### config.mk
export PLATFORM = asap7
export DESIGN_NAME = mem_arbiter
export DESIGN_NICKNAME = d
export VERILOG_FILES = /design/src/rtl/mem_arbiter.sv
export SDC_FILE = /design/constraint.sdc
export NUM_CORES = 1
export LEC_CHECK = 0
export BUFFER_PORTS_ARGS = -buffer_cell BUFx3_ASAP7_75t_R
export CORE_MARGIN = 1.5
export CORE_UTILIZATION = 35
export CORNER = TC
export CTS_BUF_LIST = BUFx8_ASAP7_75t_R
export DETAILED_ROUTE_END_ITERATION = 16
export PLACE_DENSITY = 0.58
export SLEW_MARGIN = 5
export SYNTH_ARGS = -nofsm -noshare
export SYNTH_HDL_FRONTEND = slang
export SYNTH_SLANG_ARGS = --single-unit
### constraint.sdc
# times in ps, capacitances in fF
create_clock -name clk -period 290 [get_ports clk]
set_clock_uncertainty 10 [all_clocks]
set_input_delay 14.5 -clock clk [delete_from_list [all_inputs] [get_ports clk]]
set_output_delay 14.5 -clock clk [all_outputs]
set_load 1 [all_outputs]
### src/rtl/mem_arbiter.sv
// Single-port memory arbiter: one fetch and one load/store requester onto a 64-bit memory port.
// Latency: request -> mem_req next cycle; ready one cycle after mem_ack (2 cycles with zero-wait memory).
// Backpressure: requesters hold valid until their ready pulse; mem_* held stable until mem_ack.
//
// Ports:
//   clk, rst                      clock, synchronous active-high reset
//   if_valid/if_addr              fetch request in; if_ready/if_rdata/if_err response out
//   d_valid/d_we/d_addr/d_wdata   data request in (d_word = size, d_memsign = zero-extend)
//   d_ready/d_rdata/d_err         data response out (d_rdata = extended load data, 0 for stores)
//   mem_req/mem_we/mem_addr       memory request out, doubleword aligned address
//   mem_wdata/mem_wstrb           lane-steered store data and byte strobes
//   mem_ack/mem_rdata             memory completion in, read data valid with ack
module mem_arbiter #(
  parameter int ADDR_W     = 64,
  parameter int MAX_DBURST = 4
) (
  input  logic              clk,
  input  logic              rst,
  input  logic              if_valid,
  input  logic [ADDR_W-1:0] if_addr,
  output logic              if_ready,
  output logic [31:0]       if_rdata,
  output logic              if_err,
  input  logic              d_valid,
  input  logic              d_we,
  input  logic [ADDR_W-1:0] d_addr,
  input  logic [63:0]       d_wdata,
  input  logic [1:0]        d_word,
  input  logic              d_memsign,
  output logic              d_ready,
  output logic [63:0]       d_rdata,
  output logic              d_err,
  output logic              mem_req,
  output logic              mem_we,
  output logic [ADDR_W-1:0] mem_addr,
  output logic [63:0]       mem_wdata,
  output logic [7:0]        mem_wstrb,
  input  logic              mem_ack,
  input  logic [63:0]       mem_rdata
);

  localparam int DCNT_W = $clog2(MAX_DBURST + 1);
  localparam logic [DCNT_W-1:0] DCNT_MAX = DCNT_W'(MAX_DBURST);

  typedef enum logic [1:0] {
    S_IDLE  = 2'd0,
    S_ISSUE = 2'd1,
    S_DONE  = 2'd2
  } state_e;

  state_e              state_q;
  logic [DCNT_W-1:0]   dcnt_q;
  logic                sel_d_q;   // granted requester: 1 = data, 0 = fetch
  logic                we_q;
  logic [2:0]          lo_q;      // byte offset within the doubleword
  logic [1:0]          size_q;
  logic                zext_q;

  logic                mem_req_q;
  logic                mem_we_q;
  logic [ADDR_W-1:0]   mem_addr_q;
  logic [63:0]         mem_wdata_q;
  logic [7:0]          mem_wstrb_q;
  logic                if_ready_q;
  logic [31:0]         if_rdata_q;
  logic                if_err_q;
  logic                d_ready_q;
  logic [63:0]         d_rdata_q;
  logic                d_err_q;

  // ---------------------------------------------------------------------------
  // Arbitration: data wins ties until it has taken MAX_DBURST grants in a row
  // while fetch was waiting, then fetch is forced through once.
  // ---------------------------------------------------------------------------
  logic gnt_fetch_d;
  logic gnt_data_d;

  always_comb begin
    gnt_fetch_d = 1'b0;
    gnt_data_d  = 1'b0;
    if (if_valid && d_valid) begin
      if (dcnt_q == DCNT_MAX) begin
        gnt_fetch_d = 1'b1;
      end else begin
        gnt_data_d = 1'b1;
      end
    end else begin
      gnt_fetch_d = if_valid;
      gnt_data_d  = d_valid;
    end
  end

  // Counter only grows while fetch is actually being held off.
  logic [DCNT_W-1:0] dcnt_d;
  assign dcnt_d = (gnt_data_d && if_valid) ? dcnt_q + DCNT_W'(1) : '0;

  // ---------------------------------------------------------------------------
  // Alignment and store lane steering
  // ---------------------------------------------------------------------------
  logic [2:0] size_mask;
  logic [7:0] strb_base;

  always_comb begin
    size_mask = 3'b000;
    strb_base = 8'h01;
    case (d_word)
      2'd0: begin size_mask = 3'b000; strb_base = 8'h01; end
      2'd1: begin size_mask = 3'b001; strb_base = 8'h03; end
      2'd2: begin size_mask = 3'b011; strb_base = 8'h0F; end
      default: begin size_mask = 3'b111; strb_base = 8'hFF; end
    endcase
  end

  logic        f_mis;
  logic        d_mis;
  logic [63:0] wdata_d;
  logic [7:0]  wstrb_d;

  assign f_mis   = |if_addr[1:0];
  assign d_mis   = |(d_addr[2:0] & size_mask);
  assign wdata_d = d_wdata << {d_addr[2:0], 3'b000};
  // Aligned accesses never spill past byte 7, so the 8-bit truncation is exact.
  assign wstrb_d = strb_base << d_addr[2:0];

  // ---------------------------------------------------------------------------
  // Load extraction and extension, evaluated against the live mem_rdata so the
  // result can be registered on the mem_ack edge.
  // ---------------------------------------------------------------------------
  logic [63:0] rd_shift;
  logic [63:0] ld_data_d;
  logic [31:0] fetch_data_d;

  assign rd_shift     = mem_rdata >> {lo_q, 3'b000};
  assign fetch_data_d = lo_q[2] ? mem_rdata[63:32] : mem_rdata[31:0];

  always_comb begin
    ld_data_d = rd_shift;
    case (size_q)
      2'd0: ld_data_d = zext_q ? {56'd0, rd_shift[7:0]}
                               : {{56{rd_shift[7]}}, rd_shift[7:0]};
      2'd1: ld_data_d = zext_q ? {48'd0, rd_shift[15:0]}
                               : {{48{rd_shift[15]}}, rd_shift[15:0]};
      2'd2: ld_data_d = zext_q ? {32'd0, rd_shift[31:0]}
                               : {{32{rd_shift[31]}}, rd_shift[31:0]};
      default: ld_data_d = rd_shift;
    endcase
  end

  // ---------------------------------------------------------------------------
  // Sequencer: IDLE decides, ISSUE waits for mem_ack, DONE pulses ready.
  // ---------------------------------------------------------------------------
  always_ff @(posedge clk) begin
    if (rst) begin
      state_q     <= S_IDLE;
      dcnt_q      <= '0;
      sel_d_q     <= 1'b0;
      we_q        <= 1'b0;
      lo_q        <= 3'd0;
      size_q      <= 2'd0;
      zext_q      <= 1'b0;
      mem_req_q   <= 1'b0;
      mem_we_q    <= 1'b0;
      mem_addr_q  <= '0;
      mem_wdata_q <= '0;
      mem_wstrb_q <= '0;
      if_ready_q  <= 1'b0;
      if_rdata_q  <= '0;
      if_err_q    <= 1'b0;
      d_ready_q   <= 1'b0;
      d_rdata_q   <= '0;
      d_err_q     <= 1'b0;
    end else begin
      case (state_q)
        S_IDLE: begin
          if (gnt_fetch_d || gnt_data_d) begin
            dcnt_q  <= dcnt_d;
            sel_d_q <= gnt_data_d;
            if (gnt_fetch_d) begin
              we_q   <= 1'b0;
              lo_q   <= if_addr[2:0];
              size_q <= 2'd2;
              zext_q <= 1'b1;
              if (f_mis) begin
                state_q    <= S_DONE;
                if_ready_q <= 1'b1;
                if_err_q   <= 1'b1;
                if_rdata_q <= '0;
              end else begin
                state_q     <= S_ISSUE;
                mem_req_q   <= 1'b1;
                mem_we_q    <= 1'b0;
                mem_addr_q  <= {if_addr[ADDR_W-1:3], 3'b000};
                mem_wdata_q <= '0;
                mem_wstrb_q <= '0;
              end
            end else begin
              we_q   <= d_we;
              lo_q   <= d_addr[2:0];
              size_q <= d_word;
              zext_q <= d_memsign;
              if (d_mis) begin
                state_q   <= S_DONE;
                d_ready_q <= 1'b1;
                d_err_q   <= 1'b1;
                d_rdata_q <= '0;
              end else begin
                state_q     <= S_ISSUE;
                mem_req_q   <= 1'b1;
                mem_we_q    <= d_we;
                mem_addr_q  <= {d_addr[ADDR_W-1:3], 3'b000};
                mem_wdata_q <= d_we ? wdata_d : '0;
                mem_wstrb_q <= d_we ? wstrb_d : '0;
              end
            end
          end
        end

        S_ISSUE: begin
          if (mem_ack) begin
            state_q     <= S_DONE;
            mem_req_q   <= 1'b0;
            mem_we_q    <= 1'b0;
            mem_wstrb_q <= '0;
            if (sel_d_q) begin
              d_ready_q <= 1'b1;
              d_err_q   <= 1'b0;
              d_rdata_q <= we_q ? '0 : ld_data_d;
            end else begin
              if_ready_q <= 1'b1;
              if_err_q   <= 1'b0;
              if_rdata_q <= fetch_data_d;
            end
          end
        end

        S_DONE: begin
          state_q    <= S_IDLE;
          if_ready_q <= 1'b0;
          if_err_q   <= 1'b0;
          if_rdata_q <= '0;
          d_ready_q  <= 1'b0;
          d_err_q    <= 1'b0;
          d_rdata_q  <= '0;
        end

        default: state_q <= S_IDLE;
      endcase
    end
  end

  assign mem_req   = mem_req_q;
  assign mem_we    = mem_we_q;
  assign mem_addr  = mem_addr_q;
  assign mem_wdata = mem_wdata_q;
  assign mem_wstrb = mem_wstrb_q;
  assign if_ready  = if_ready_q;
  assign if_rdata  = if_rdata_q;
  assign if_err    = if_err_q;
  assign d_ready   = d_ready_q;
  assign d_rdata   = d_rdata_q;
  assign d_err     = d_err_q;

endmodule

* Word-level counts from Yosys, hierarchy flattened
Cells that the tools add are included.
** Storage, ports and cells
- Register bits :: 251
- Output and inout bits :: 238
- Logic and storage cells :: 136
** Cells by class
- Add/sub/neg operators :: 1
- Eq/ne operators :: 19
- Shift operators :: 3
- Mux-type cells :: 78
- Bitwise logic cells :: 1
- Reduce and logical (&&, ||, !) cells :: 16
** Operators with widths (count)
- 2-to-1 mux 64 bit :: 16
- one-hot mux 64 bit (3 select lines) :: 2
- 2-to-1 mux 32 bit :: 6
- one-hot mux 32 bit (3 select lines) :: 1
- left shift 64 x 6 -> 64 bit :: 1
- right shift 64 x 6 -> 64 bit :: 1
- 2-to-1 mux 8 bit :: 6
- 2-to-1 mux 1 bit :: 29
- one-hot mux 8 bit (3 select lines) :: 1
- inequality test 2 bit, second input constant :: 10
- one-hot mux 8 bit (2 select lines) :: 1
- 2-to-1 mux 2 bit :: 6
- one-hot mux 1 bit (3 select lines) :: 4
- AND reduction 6 bit :: 2
- one-hot mux 3 bit (3 select lines) :: 1
- left shift 8 x 3 -> 8 bit :: 1
- equality test 2 x 1 -> 1 bit, second input constant :: 3
- equality test 2 bit, second input constant :: 3
- logical NOT 2 bit :: 3
- 2-to-1 mux 3 bit :: 2
- inequality test 3 bit, second input constant :: 2
- AND reduction 5 bit :: 1
- one-hot mux 1 bit (2 select lines) :: 2
- one-hot mux 2 bit (2 select lines) :: 1
- other kinds (11) :: 13

* Logic depth before layout (Yosys ltp)
Gate-level depths: netlist of the first run.
- Depth in word-level cells :: 8
- Gate-level depth with buffers :: 9
- Depth with buffers taken out :: 6

* Worst setup path after synthesis of the first run
OpenSTA, ideal clock, no wires.
- Path kind :: reg-to-reg
- Start point :: register dcnt_q[1]
- End point :: register mem_wdata_q[13], in the netlist mem_wdata[13]
- Arrival time :: 292.2 ps
- Required time :: 259.3 ps
- Setup slack :: -32.8 ps
- Stages on the path, launching flop included :: 9
- Buffers on the path :: 3
- Cell sequence :: DFFHQNx1 -> AND2x2 -> AO32x2 -> BUFx6f -> BUFx12f -> OR3x2 -> BUFx3 -> OR5x1 -> NAND2x1
** On the way
- Word-level cells in the longest chain between the ends :: 5
- Elaborated cells on any way between the ends :: 10
- Classes of those cells :: eq/ne (3); mux (5); reduce/logical (2)
** RTL lines
- start: declaration :: RTL line 52 : logic [DCNT_W-1:0] dcnt_q;
- start signal: assignment :: RTL line 176 : dcnt_q <= dcnt_d;
- equality test 3 bit (*) :: RTL line 82 : if (dcnt_q == DCNT_MAX) begin
- 2-to-1 mux 1 bit :: RTL line 82
- 2-to-1 mux 1 bit :: RTL line 81 : if (if_valid && d_valid) begin
- inequality test 2 bit (no line) / logical OR 1 bit (equally long branches)
- AND reduction 4 bit (no line)
- end signal: assignment :: RTL line 211 : mem_wdata_q <= d_we ? wdata_d : '0;
- end: declaration :: RTL line 62 : logic [63:0] mem_wdata_q;
Every way passes the cells marked *; elsewhere a longest branch is shown, timed or not.
A chain may end at the register's enable or synchronous reset.

* Final worst setup path of the first run
- Start point :: register lo_q[0]
- End point :: register d_rdata_q[40], in the netlist d_rdata[40]
** On the way
- Word-level cells in the longest chain between the ends :: 7
- Elaborated cells on any way between the ends :: 9
- Classes of those cells :: shift (1); mux (8)
** RTL lines
- start: declaration :: RTL line 55 : logic [2:0] lo_q;
- start signal: assignment :: RTL line 180 : lo_q <= if_addr[2:0];
- start signal: assignment :: RTL line 198 : lo_q <= d_addr[2:0];
- right shift 64 x 6 -> 64 bit (*) :: RTL line 133 : assign rd_shift = mem_rdata >> {lo_q, 3'b000};
- 2-to-1 mux 64 bit, on equally long branches :: RTL line 143, 139, 141
- one-hot mux 64 bit (3 select lines) (*) :: RTL line 138 : case (size_q)
- 2-to-1 mux 64 bit (*) :: RTL line 227 : d_rdata_q <= we_q ? '0 : ld_data_d;
- 2-to-1 mux 64 bit (*) :: RTL line 224 : if (sel_d_q) begin
- 2-to-1 mux 64 bit (*) :: RTL line 219 : if (mem_ack) begin
- one-hot mux 64 bit (3 select lines) (*) :: RTL line 173 : case (state_q)
- end signal: assignment :: RTL line 227
- end: declaration :: RTL line 68 : logic [63:0] d_rdata_q;
Every way passes the cells marked *; elsewhere a longest branch is shown, timed or not. The select of a mux whose other input is x is not followed.

==> results of run 1 <==
-- what timing repair did --
item                                    4_1_cts  5_1_grt
gates cloned                                  7       12
endpoints found under the setup margin      226      232
resized for setup                            44       51
pin swaps                                     7       33
endpoints found under the hold margin       193        6
hold buffers                                330        5
setup buffers                                 6       17
-- area by class of cell --
class                   count  area (µm²)  area share
multi-input cells        1321         134       0.404
repair buffers           1054        94.9       0.286
flip-flops and latches    248        72.4       0.218
inverters                 338        14.9      0.0450
clock buffers              42        7.35      0.0221
well taps                 238        6.94      0.0209
clock inverters            16       0.919     0.00277
tie cells                   3       0.131    0.000396
-- layer usage --
layer / part of all wire / vias up / global-route usage / routed length, µm
M1: - / 8919 / - / -
M2: 0.35 / 12400 / 0.254 / 3000
M3: 0.46 / 1839 / 0.233 / 4000
M4: 0.13 / 395 / 0.0467 / 1150
M5: 0.057 / 6 / 0.0383 / 492
M6: 0 / 2 / 0.0000735 / 0
M7: 0 / - / 0.000468 / 0
-- cell families after synthesis --
kind of cell	Yosys count	synth area share
AO/OA/AOI/OAI	735	0.344
AND/OR/NAND/NOR	584	0.220
buffers and inverters	527	0.126
flip-flops	248	0.307
XOR/XNOR	2	0.00136
other	1	0.000186
-- registers in the layout (all words and copies together) (netlist names) --
register,cells
lo_q,3
mem_wstrb,8
size_q,2
d_err,1
zext_q,1
d_rdata,64
sel_d_q,1
mem_addr,61
mem_wdata,64
we_q,1
mem_req,1
d_ready,1
dcnt_q,3
mem_we,1
if_ready,1
state_q,2
if_err,1
if_rdata,32
-- worst min-delay path, cell delays in order --
cell and delay, ps:
BUFx2 15, BUFx3 19, AO21x1 25, AO21x1 22, AND3x1 15
-- cell usage after synthesis, types with 9 or more instances --
library cell,n,share of area
AND3x1,69,0.026
AO221x1,41,0.025
OR2x2,73,0.027
NAND2x1,150,0.056
OA211x2,161,0.080
BUFx3,14,0.0052
DFFHQNx1,248,0.31
NOR2x1,57,0.021
AOI211x1,13,0.0097
AO21x1,269,0.10
OR5x1,9,0.0045
INVx1,337,0.063
AND2x2,141,0.052
AO32x1,26,0.013
BUFx2,164,0.051
OR4x1,10,0.0043
OR3x1,65,0.024
AO22x1,19,0.011
OAI21x1,49,0.024
OAI22x1,30,0.019
AOI21x1,36,0.018
OA21x2,62,0.027
-- where the power goes --
| part | switching [mW] | internal [mW] |
|---|---|---|
| registers | 0.0334 | 1.12 |
| logic | 0.619 | 0.717 |
| clock network | 0.399 | 0.503 |
-- how the worst max path moves through the flow --
stage,end,slack (ps),depth (start not counted)
floorplan,d_rdata[35],-27,8
global placement,d_rdata[42],-29,7
detailed placement,d_rdata[44],-32,7
CTS,d_rdata[52],-29,8
global route,mem_addr[32],-46,8
finish,d_rdata[40],-39,8
==> flow_metrics.py, run 1 <==
metrics = {
    "yosys": {
        "synth-seq-cells": 248,
        "synth_async_sr_flop_share": 0,
        "yosys_warnings": 1,
        "netlist_instances": 2097,
        "synth-seq-area-share": 0.307,
        "ys_types": 42,
        "syn_area_per_cell_um2": 0.112,
        "ys.flop_type": "DFFHQNx1",
        "netlist_area_um2": 235,
    },
    "cts": {
        "cts_sinks": 248,
        "clock_latency_ps": 83,
        "root_buffer": "BUFx8",
        "cts_tree": "done",
        "clockBufferDepth": 3,
        "h-tree-depth": 2,
        "cts_made_buffers": 34,
        "path_clk_slew_ps": 14,
    },
    "setup_path": {
        "crit_fanout": 6,
        "reg2reg_from": "lo_q[0]",
        "max_stage_delay_ps": 80,
        "cp_data_required_time_ps": 357,
        "critPathLaunchType": "flop",
        "reg2reg_to": "d_rdata[40]",
        "cp-end-kind": "flop",
        "path_delay_family": "compound AO/OA/AOI/OAI gates",
        "cp-startpoint": "lo_q[0]",
        "critical_path_class": "reg -> reg",
        "r2r_slack_ps": -39,
        "crit_path_top_delay_cell": "DFFHQNx3",
        "crit_path_cell_trace": "BUFx6f -> AND2x4 -> AO21x1 -> OA22x2 -> AND5x2 -> BUFx6f -> AO221x1 -> OA211x2",
        "crit_buf_inv": 2,
        "path_common_cell": "BUFx6f",
        "reg2regPathDepth": 8,
        "crit_arrival_ps": 396,
    },
    "timing": {
        "hold_ws_ps": 5.44,
        "slew_violations": 0,
        "period_needed_ps": 329,
        "setup_tns_ps": -6078,
        "fin_crit_sh": 1.14,
        "max_freq_ghz": 3.04,
        "rsz0062_at_grt": "yes",
        "setup_slack_ps": -39.3,
        "setup_viol": 229,
        "relSlewSlack": 0.629,
        "finalHoldViolations": 0,
        "worst_slew_pin_slew_ps": 119,
    },
    "hold_path": {
        "hold_path_class": "in -> reg",
        "whs_path_depth": 5,
        "holdPathEnd": "if_rdata[17]",
        "hold_path_startpoint": "mem_rdata[49]",
    },
    "floorplanning": {
        "die_h_um": 28.9,
        "start_util": 0.355,
        "core_um2": 663,
        "die_area_um2": 837,
        "io_pins": 503,
        "num_rows": 95,
        "fp.dieW_um": 28.9,
    },
    "finish": {
        "diodes": 0,
        "layout_common_cells": "BUFx3 (629), INVx1 (340), BUFx2 (335)",
        "final_common_cell": "BUFx3",
        "fin_cells": 3260,
        "post-route-util": 0.500,
        "final_cell_area_um2": 332,
        "syn_to_final_growth_pct": 41.0,
        "layout-drive-gt1-share": 0.524,
        "fin_nets": 3265,
        "fillers": 3514,
    },
    "route": {
        "drcViolationCount": 0,
        "drt_iter0_markers": 573,
        "vias_per_cell": 7.24,
        "wire_per_inst_um": 2.65,
        "drt_first_pass_iters": 4,
        "finalWirelength_mm": 8.65,
        "vias": 23600,
        "drtAntennaViolNets": 0,
    },
    "outcome": {
        "outcome": "finished, violations left",
        "violations": "negative setup slack",
    },
    "grt": {
        "grt_pass1_wl_mm": 12.3,
        "grtUsageTotal": 0.117,
        "grt_pass1_vias": 21400,
        "grt_max_degree": 73,
        "grt_overflow_total": 0,
    },
    "power_and_ir_drop": {
        "total_power_mw": 3.39,
        "p_per_area_mw_per_mm2": 10200,
        "power_leakage_nw": 338,
        "ir_drop_mv": 4.09,
    },
    "place": {
        "dp_cells": 2826,
        "hpwl_mm": 6.45,
        "placed_area_um2": 291,
        "gp_congestion": 0.605,
        "io_buffers": 499,
        "post-place-ws_ps": -32.1,
    },
    "flow_run": {
        "cap_violations": 0,
    },
}
(Power assumes the default switching activity.)
==> run 2: changes to the inputs <==
--- a/config.mk
+++ b/config.mk
@@ -11,7 +11,9 @@
 export CORNER = TC
 export CTS_BUF_LIST = BUFx8_ASAP7_75t_R
 export DETAILED_ROUTE_END_ITERATION = 16
+export GPL_ROUTABILITY_DRIVEN = 0
 export PLACE_DENSITY = 0.58
+export SETUP_SLACK_MARGIN = 5.0
 export SLEW_MARGIN = 5
 export SYNTH_ARGS = -nofsm -noshare
 export SYNTH_HDL_FRONTEND = slang
==> run 2 against run 1 <==
Against the previous run:
- the flow still finishes with violations (negative setup slack)
- hold slack worse by 1.8 ps
- core utilization up 0.097 points
- flip-flop and latch count unchanged
- power up 0.14%
- routed wire length down 0.83%
- largest power group unchanged
- setup slack about the same
- cell count down 0.52%
- largest cell class unchanged
- clock power up 0.6%
- count of clock-buffer cells in the layout up 2
==> flow_metrics.py, run 2 (synthesis gave the netlist of run 1 again) <==
metrics = {
    "flow_run": {
        "cap_violations": 0,
    },
    "cts": {
        "cts_tree": "done",
        "clockBufferDepth": 3,
        "path_clk_slew_ps": 16,
        "cts_sinks": 248,
        "cts_made_buffers": 34,
        "h-tree-depth": 2,
        "root_buffer": "BUFx8",
        "clock_latency_ps": 83,
    },
    "route": {
        "drcViolationCount": 0,
        "drt_first_pass_iters": 4,
        "vias_per_cell": 7.18,
        "wire_per_inst_um": 2.64,
        "finalWirelength_mm": 8.58,
        "drtAntennaViolNets": 0,
        "drt_iter0_markers": 448,
        "vias": 23300,
    },
    "timing": {
        "period_needed_ps": 329,
        "worst_slew_pin_slew_ps": 236,
        "slew_violations": 0,
        "setup_slack_ps": -39.3,
        "setup_tns_ps": -5273,
        "finalHoldViolations": 0,
        "relSlewSlack": 0.263,
        "setup_viol": 228,
        "max_freq_ghz": 3.04,
        "fin_crit_sh": 1.14,
        "rsz0062_at_grt": "yes",
    },
    "finish": {
        "layout_common_cells": "BUFx3 (608), INVx1 (342), BUFx2 (333)",
        "fin_nets": 3249,
        "regArea_um2": 72.4,
        "final_cell_area_um2": 332,
        "multi_input_area_um2": 136,
        "fillers": 3519,
        "layout-drive-gt1-share": 0.523,
        "diodes": 0,
        "final_common_cell": "BUFx3",
        "syn_to_final_growth_pct": 41.3,
    },
    "grt": {
        "grt_overflow_total": 0,
        "m4_usage": 0.0468,
        "grtUsageTotal": 0.118,
        "grt-busiest-layer": "M2",
        "use_m2": 0.255,
        "grtUsagem3": 0.232,
        "grt_max_degree": 113,
        "grt_pass1_vias": 21300,
        "grt_pass1_wl_mm": 12.4,
    },
    "setup_path": {
        "crit_path_top_delay_cell": "DFFHQNx1",
        "cp-end-kind": "flop",
        "crit_fanout": 34,
        "crit_buf_inv": 2,
        "crit_arrival_ps": 394,
        "max_stage_delay_ps": 53,
        "critPathLaunchType": "flop",
        "path_delay_family": "compound AO/OA/AOI/OAI gates",
        "cp_data_required_time_ps": 354,
        "crit_path_cell_trace": "AND2x2 -> AO32x2 -> BUFx6f -> BUFx10 -> AND2x4 -> AO21x1 -> OR2x2 -> OA211x2",
        "critical_path_class": "reg -> reg",
    },
    "floorplanning": {
        "num_rows": 95,
        "die_area_um2": 837,
        "core_um2": 663,
        "fp.dieW_um": 28.9,
        "start_util": 0.355,
        "die_h_um": 28.9,
        "io_pins": 503,
    },
    "power_and_ir_drop": {
        "power_leakage_nw": 340,
        "total_power_mw": 3.39,
        "p_per_area_mw_per_mm2": 10200,
        "ir_drop_mv": 3.67,
    },
    "outcome": {
        "violations": "negative setup slack",
        "outcome": "finished, violations left",
    },
    "place": {
        "io_buffers": 499,
        "hpwl_mm": 6.45,
        "placed_area_um2": 291,
    },
    "hold_path": {
        "hold_path_class": "in -> reg",
    },
}
-- run 2: changes by cell type in the layout (fill, tap and decap cells not counted), moves of 4 or more --
cell,previous run,this run
NAND2x2,3,11
BUFx3,629,608
BUFx12f,14,23
AND2x4,8,21
NAND2x1,148,140
AND2x2,134,121
BUFx4f,6,2
-- run 2: repair_timing --
item / CTS / global route
endpoints found under the hold margin: 195 / 2
setup endpoints to repair: 233 / 237
setup buffers: 10 / 10
gates resized for setup: 63 / 47
pin swaps: 33 / 18
hold buffers: 331 / 2
gates cloned: 8 / 7
-- run 2: worst min-delay path, stage by stage --
cell and delay [ps]:
BUFx3 17, AND2x2 19, AO21x1 20, AO21x1 21, AND3x1 17
-- run 2: per-stage QoR --
stage | hold WS (ps) | instances | setup WS (ps) | util
3_3_place_gp | 42.3 | 2819 | -33.1 | 0.438
6_report | 3.65 | 3243 | -39.3 | 0.501
3_5_place_dp | 42.8 | 2819 | -35.5 | 0.438
2_1_floorplan | 22.4 | 2099 | -26.8 | -
5_1_grt | 0.194 | 3243 | -40.8 | 0.501
4_1_cts | 0.0141 | 3225 | -29.3 | 0.494
-- run 2: per-layer routing --
layer / wire length [µm] / part of all wire / up-vias
M7: 0 / 0 / -
M6: 7 / 0.00082 / 0
M5: 513 / 0.060 / 2
M4: 1010 / 0.12 / 408
M3: 3970 / 0.46 / 1611
M2: 3070 / 0.36 / 12400
M1: - / - / 8887
-- run 2: path summary, 6_finish.rpt --
| kind | from | endpoint | slack [ps] | depth (start not counted) |
|---|---|---|---|---|
| worst max register to register | dcnt_q[1] | mem_addr[34] | -39 | 8 |
| worst max-delay path | dcnt_q[1] | mem_addr[34] | -39 | 8 |
| worst min register to register | d_rdata[1] | d_rdata[1] | 42 | 1 |
| worst min-delay path | mem_rdata[17] | if_rdata[17] | 4 | 5 |
-- run 2: layout make-up --
class / instances / area share
sequential: 248 / 0.218
inverter: 338 / 0.0448
timing repair buffer: 1037 / 0.283
tap: 238 / 0.0209
multi-input combinational: 1322 / 0.408
clock inverter: 13 / 0.00189
tie: 3 / 0.000395
clock buffer: 44 / 0.0232
-- run 2: power by group --
part | internal, mW | switching [mW] | total [mW]
sequential | 1.12 | 0.0353 | 1.15
combinational | 0.717 | 0.616 | 1.33
clock | 0.519 | 0.386 | 0.906
==> run 3: changes to the inputs <==
--- a/config.mk
+++ b/config.mk
@@ -5,6 +5,7 @@
 export SDC_FILE = /design/constraint.sdc
 export NUM_CORES = 1
 export LEC_CHECK = 0
+export ABC_AREA = 1
 export BUFFER_PORTS_ARGS = -buffer_cell BUFx3_ASAP7_75t_R
 export CORE_MARGIN = 1.5
 export CORE_UTILIZATION = 35
==> run 3 against run 2 <==
Against the previous run:
- the flow still finishes with violations (negative setup slack)
- via count rose by 9.1%
- routed wire length increased by 12%
- die area increased by 8.4%
- fmax increased by 4.1%
- synthesized area is 9.4% higher
- synthesized cell count is 11% higher
- cell count increased by 15%
- setup slack gained 13 ps
- power rose by 12%
- largest cell class unchanged
==> flow_metrics.py, run 3 <==
metrics = {
    "power_and_ir_drop": {
        "total_power_mw": 3.80,
        "ir_drop_mv": 5.46,
        "power_leakage_nw": 381,
        "p_per_area_mw_per_mm2": 9920,
    },
    "setup_path": {
        "crit_fanout": 9,
        "r2r_slack_ps": -26,
        "crit_buf_inv": 3,
        "crit_arrival_ps": 379,
        "cp-end-kind": "flop",
        "path_common_cell": "NAND2x2",
        "crit_path_top_delay_cell": "DFFHQNx1",
        "critPathLaunchType": "flop",
        "crit_path_cell_trace": "AND2x2 -> AO21x2 -> NAND2x2 -> NAND2x2 -> NAND2x2 -> NOR2x2 -> BUFx6f -> BUFx12f -> BUFx12f -> NAND2x1 -> AOI21x1",
        "cp_data_required_time_ps": 352,
        "path_delay_family": "simple AND/OR/NAND/NOR gates",
        "cp-startpoint": "dcnt_q[0]",
        "critical_path_class": "reg -> reg",
        "reg2regPathDepth": 11,
        "reg2reg_from": "dcnt_q[0]",
        "max_stage_delay_ps": 54,
        "reg2reg_to": "mem_wdata[22]",
    },
    "timing": {
        "setup_viol": 214,
        "finalHoldViolations": 0,
        "relSlewSlack": 0.226,
        "period_needed_ps": 316,
        "hold_ws_ps": 3.77,
        "worst_slew_pin_slew_ps": 248,
        "setup_slack_ps": -26.4,
        "fin_crit_sh": 1.09,
        "max_freq_ghz": 3.16,
        "rsz0062_at_grt": "yes",
        "slew_violations": 0,
    },
    "route": {
        "drt_iter0_markers": 459,
        "finalWirelength_mm": 9.62,
        "drt_first_pass_iters": 4,
        "drtAntennaViolNets": 0,
        "vias_per_cell": 6.83,
        "vias": 25400,
        "drcViolationCount": 0,
        "wire_per_inst_um": 2.59,
    },
    "finish": {
        "fillers": 3628,
        "multi_input_area_um2": 164,
        "layout_common_cells": "BUFx3 (632), BUFx2 (527), NAND2x1 (328)",
        "regArea_um2": 72.4,
        "layout-drive-gt1-share": 0.485,
        "fin_nets": 3713,
        "syn_to_final_growth_pct": 49.0,
        "diodes": 0,
        "final_common_cell": "BUFx3",
        "fin_cells": 3716,
    },
    "place": {
        "dp_cells": 3065,
        "io_buffers": 499,
        "hpwl_mm": 6.90,
    },
    "cts": {
        "path_clk_slew_ps": 15,
        "cts_tree": "done",
        "clock_latency_ps": 84,
        "cts_sinks": 248,
        "clockBufferDepth": 3,
        "cts_made_buffers": 34,
        "h-tree-depth": 2,
        "root_buffer": "BUFx8",
    },
    "yosys": {
        "synth_async_sr_flop_share": 0,
        "yosys_warnings": 1,
        "yosysTopAreaCellShare": 0.281,
        "netlist_area_um2": 257,
        "synth_commonest_cells": "NAND2x1 (437), INVx1 (308), AOI21x1 (281)",
        "ys.flop_type": "DFFHQNx1",
        "synth_most_common_cell": "NAND2x1",
        "synth-seq-cells": 248,
        "ys_types": 31,
        "netlist_instances": 2318,
        "synth_top_area_cell": "DFFHQNx1",
        "synthTopCellsByArea": "DFFHQNx1 (28%), NAND2x1 (15%), AOI21x1 (13%), AO21x1 (6.5%), OAI21x1 (5.8%)",
        "syn_area_per_cell_um2": 0.111,
        "synth-seq-area-share": 0.281,
    },
    "floorplanning": {
        "core_um2": 723,
        "start_util": 0.356,
        "die_area_um2": 907,
        "die_h_um": 30.1,
        "num_rows": 99,
        "fp.dieW_um": 30.1,
        "io_pins": 503,
    },
    "hold_path": {
        "hold_path_startpoint": "d_wdata[9]",
        "holdPathEnd": "mem_wdata[9]",
        "whs_path_depth": 6,
        "hold_path_class": "in -> reg",
    },
    "outcome": {
        "outcome": "finished, violations left",
        "violations": "negative setup slack",
    },
    "grt": {
        "grtUsageTotal": 0.121,
        "grt_pass1_wl_mm": 13.6,
        "grt_pass1_vias": 23300,
        "grt_max_degree": 56,
        "grt_overflow_total": 0,
    },
    "flow_run": {
        "cap_violations": 0,
    },
}
## run 3: changes by cell type in the layout (fill, tap and decap cells not counted), sizes merged, moves of 65 or more
cell / previous run / this run
AOI21: 36 / 281
OA211: 161 / 24
NOR2: 57 / 149
NAND2: 151 / 440
BUF: 1081 / 1320
AO21: 276 / 193
OR2: 73 / 8
OAI21: 49 / 128
## run 3: worst max path at each step
stage / slack (ps) / endpoint / cells after the start
after detailed placement: -22 / d_rdata[27] / 10
after floorplan: -32 / d_rdata[33] / 11
after global placement: -17 / d_rdata[30] / 10
after global routing: -34 / mem_wdata[38] / 11
after CTS: -19 / mem_wdata[48] / 11
final: -26 / mem_wdata[22] / 11
## run 3: what timing repair did
action,in CTS,in global routing
gates resized for setup,86,146
pin swaps,14,59
hold endpoints to repair,207,32
cloned,14,21
setup buffers,11,28
hold buffers,503,24
setup endpoints to repair,219,226
## run 3: logic make-up (layout without fill, tap and decap cells)
kind of cell / Yosys count / after routing / synth area share
AND/OR/NAND/NOR: 802 / 803 / 0.274
AO/OA/AOI/OAI: 763 / 763 / 0.333
buffers and inverters: 504 / 1651 / 0.112
flip-flops: 248 / 248 / 0.281
other: 1 / 3 / 0.000170
## run 3: where the power goes
group | switching [mW] | internal [mW]
registers | 0.0220 | 1.12
logic | 0.923 | 0.828
clock network | 0.395 | 0.512
## run 3: metrics by stage
step | worst slack (ps) | setup TNS [ps] | utilization | cell area [µm²]
floorplan | -32.0 | -4415 | - | 263
global placement | -17.3 | -2098 | 0.439 | 318
detailed placement | -22.0 | -2501 | 0.439 | 318
CTS | -18.6 | -2501 | 0.512 | 371
global route | -33.7 | -5925 | 0.530 | 383
finish | -26.4 | -3965 | 0.530 | 383
## run 3: routing by layer
metal  track usage  wire (µm)
M7        0.000678          6
M6               0          0
M5          0.0494        695
M4          0.0332        949
M3           0.245       4600
M2           0.261       3370
## run 3: layout make-up
cell class	instances	share of cell area
Multi-Input combinational cell	1566	0.428
Inverter	314	0.0373
Tie cell	3	0.000342
Clock inverter	13	0.00194
Sequential cell	248	0.189
Clock buffer	43	0.0196
Timing Repair inverter	4	0.00129
Timing Repair Buffer	1277	0.304
Tap cell	248	0.0189
## run 3: worst min-delay path, delay by kind of cell
kind	cells	cell delay, ps
AO/OA/AOI/OAI	2	33
AND/OR/NAND/NOR	3	46
buffers and inverters	1	15
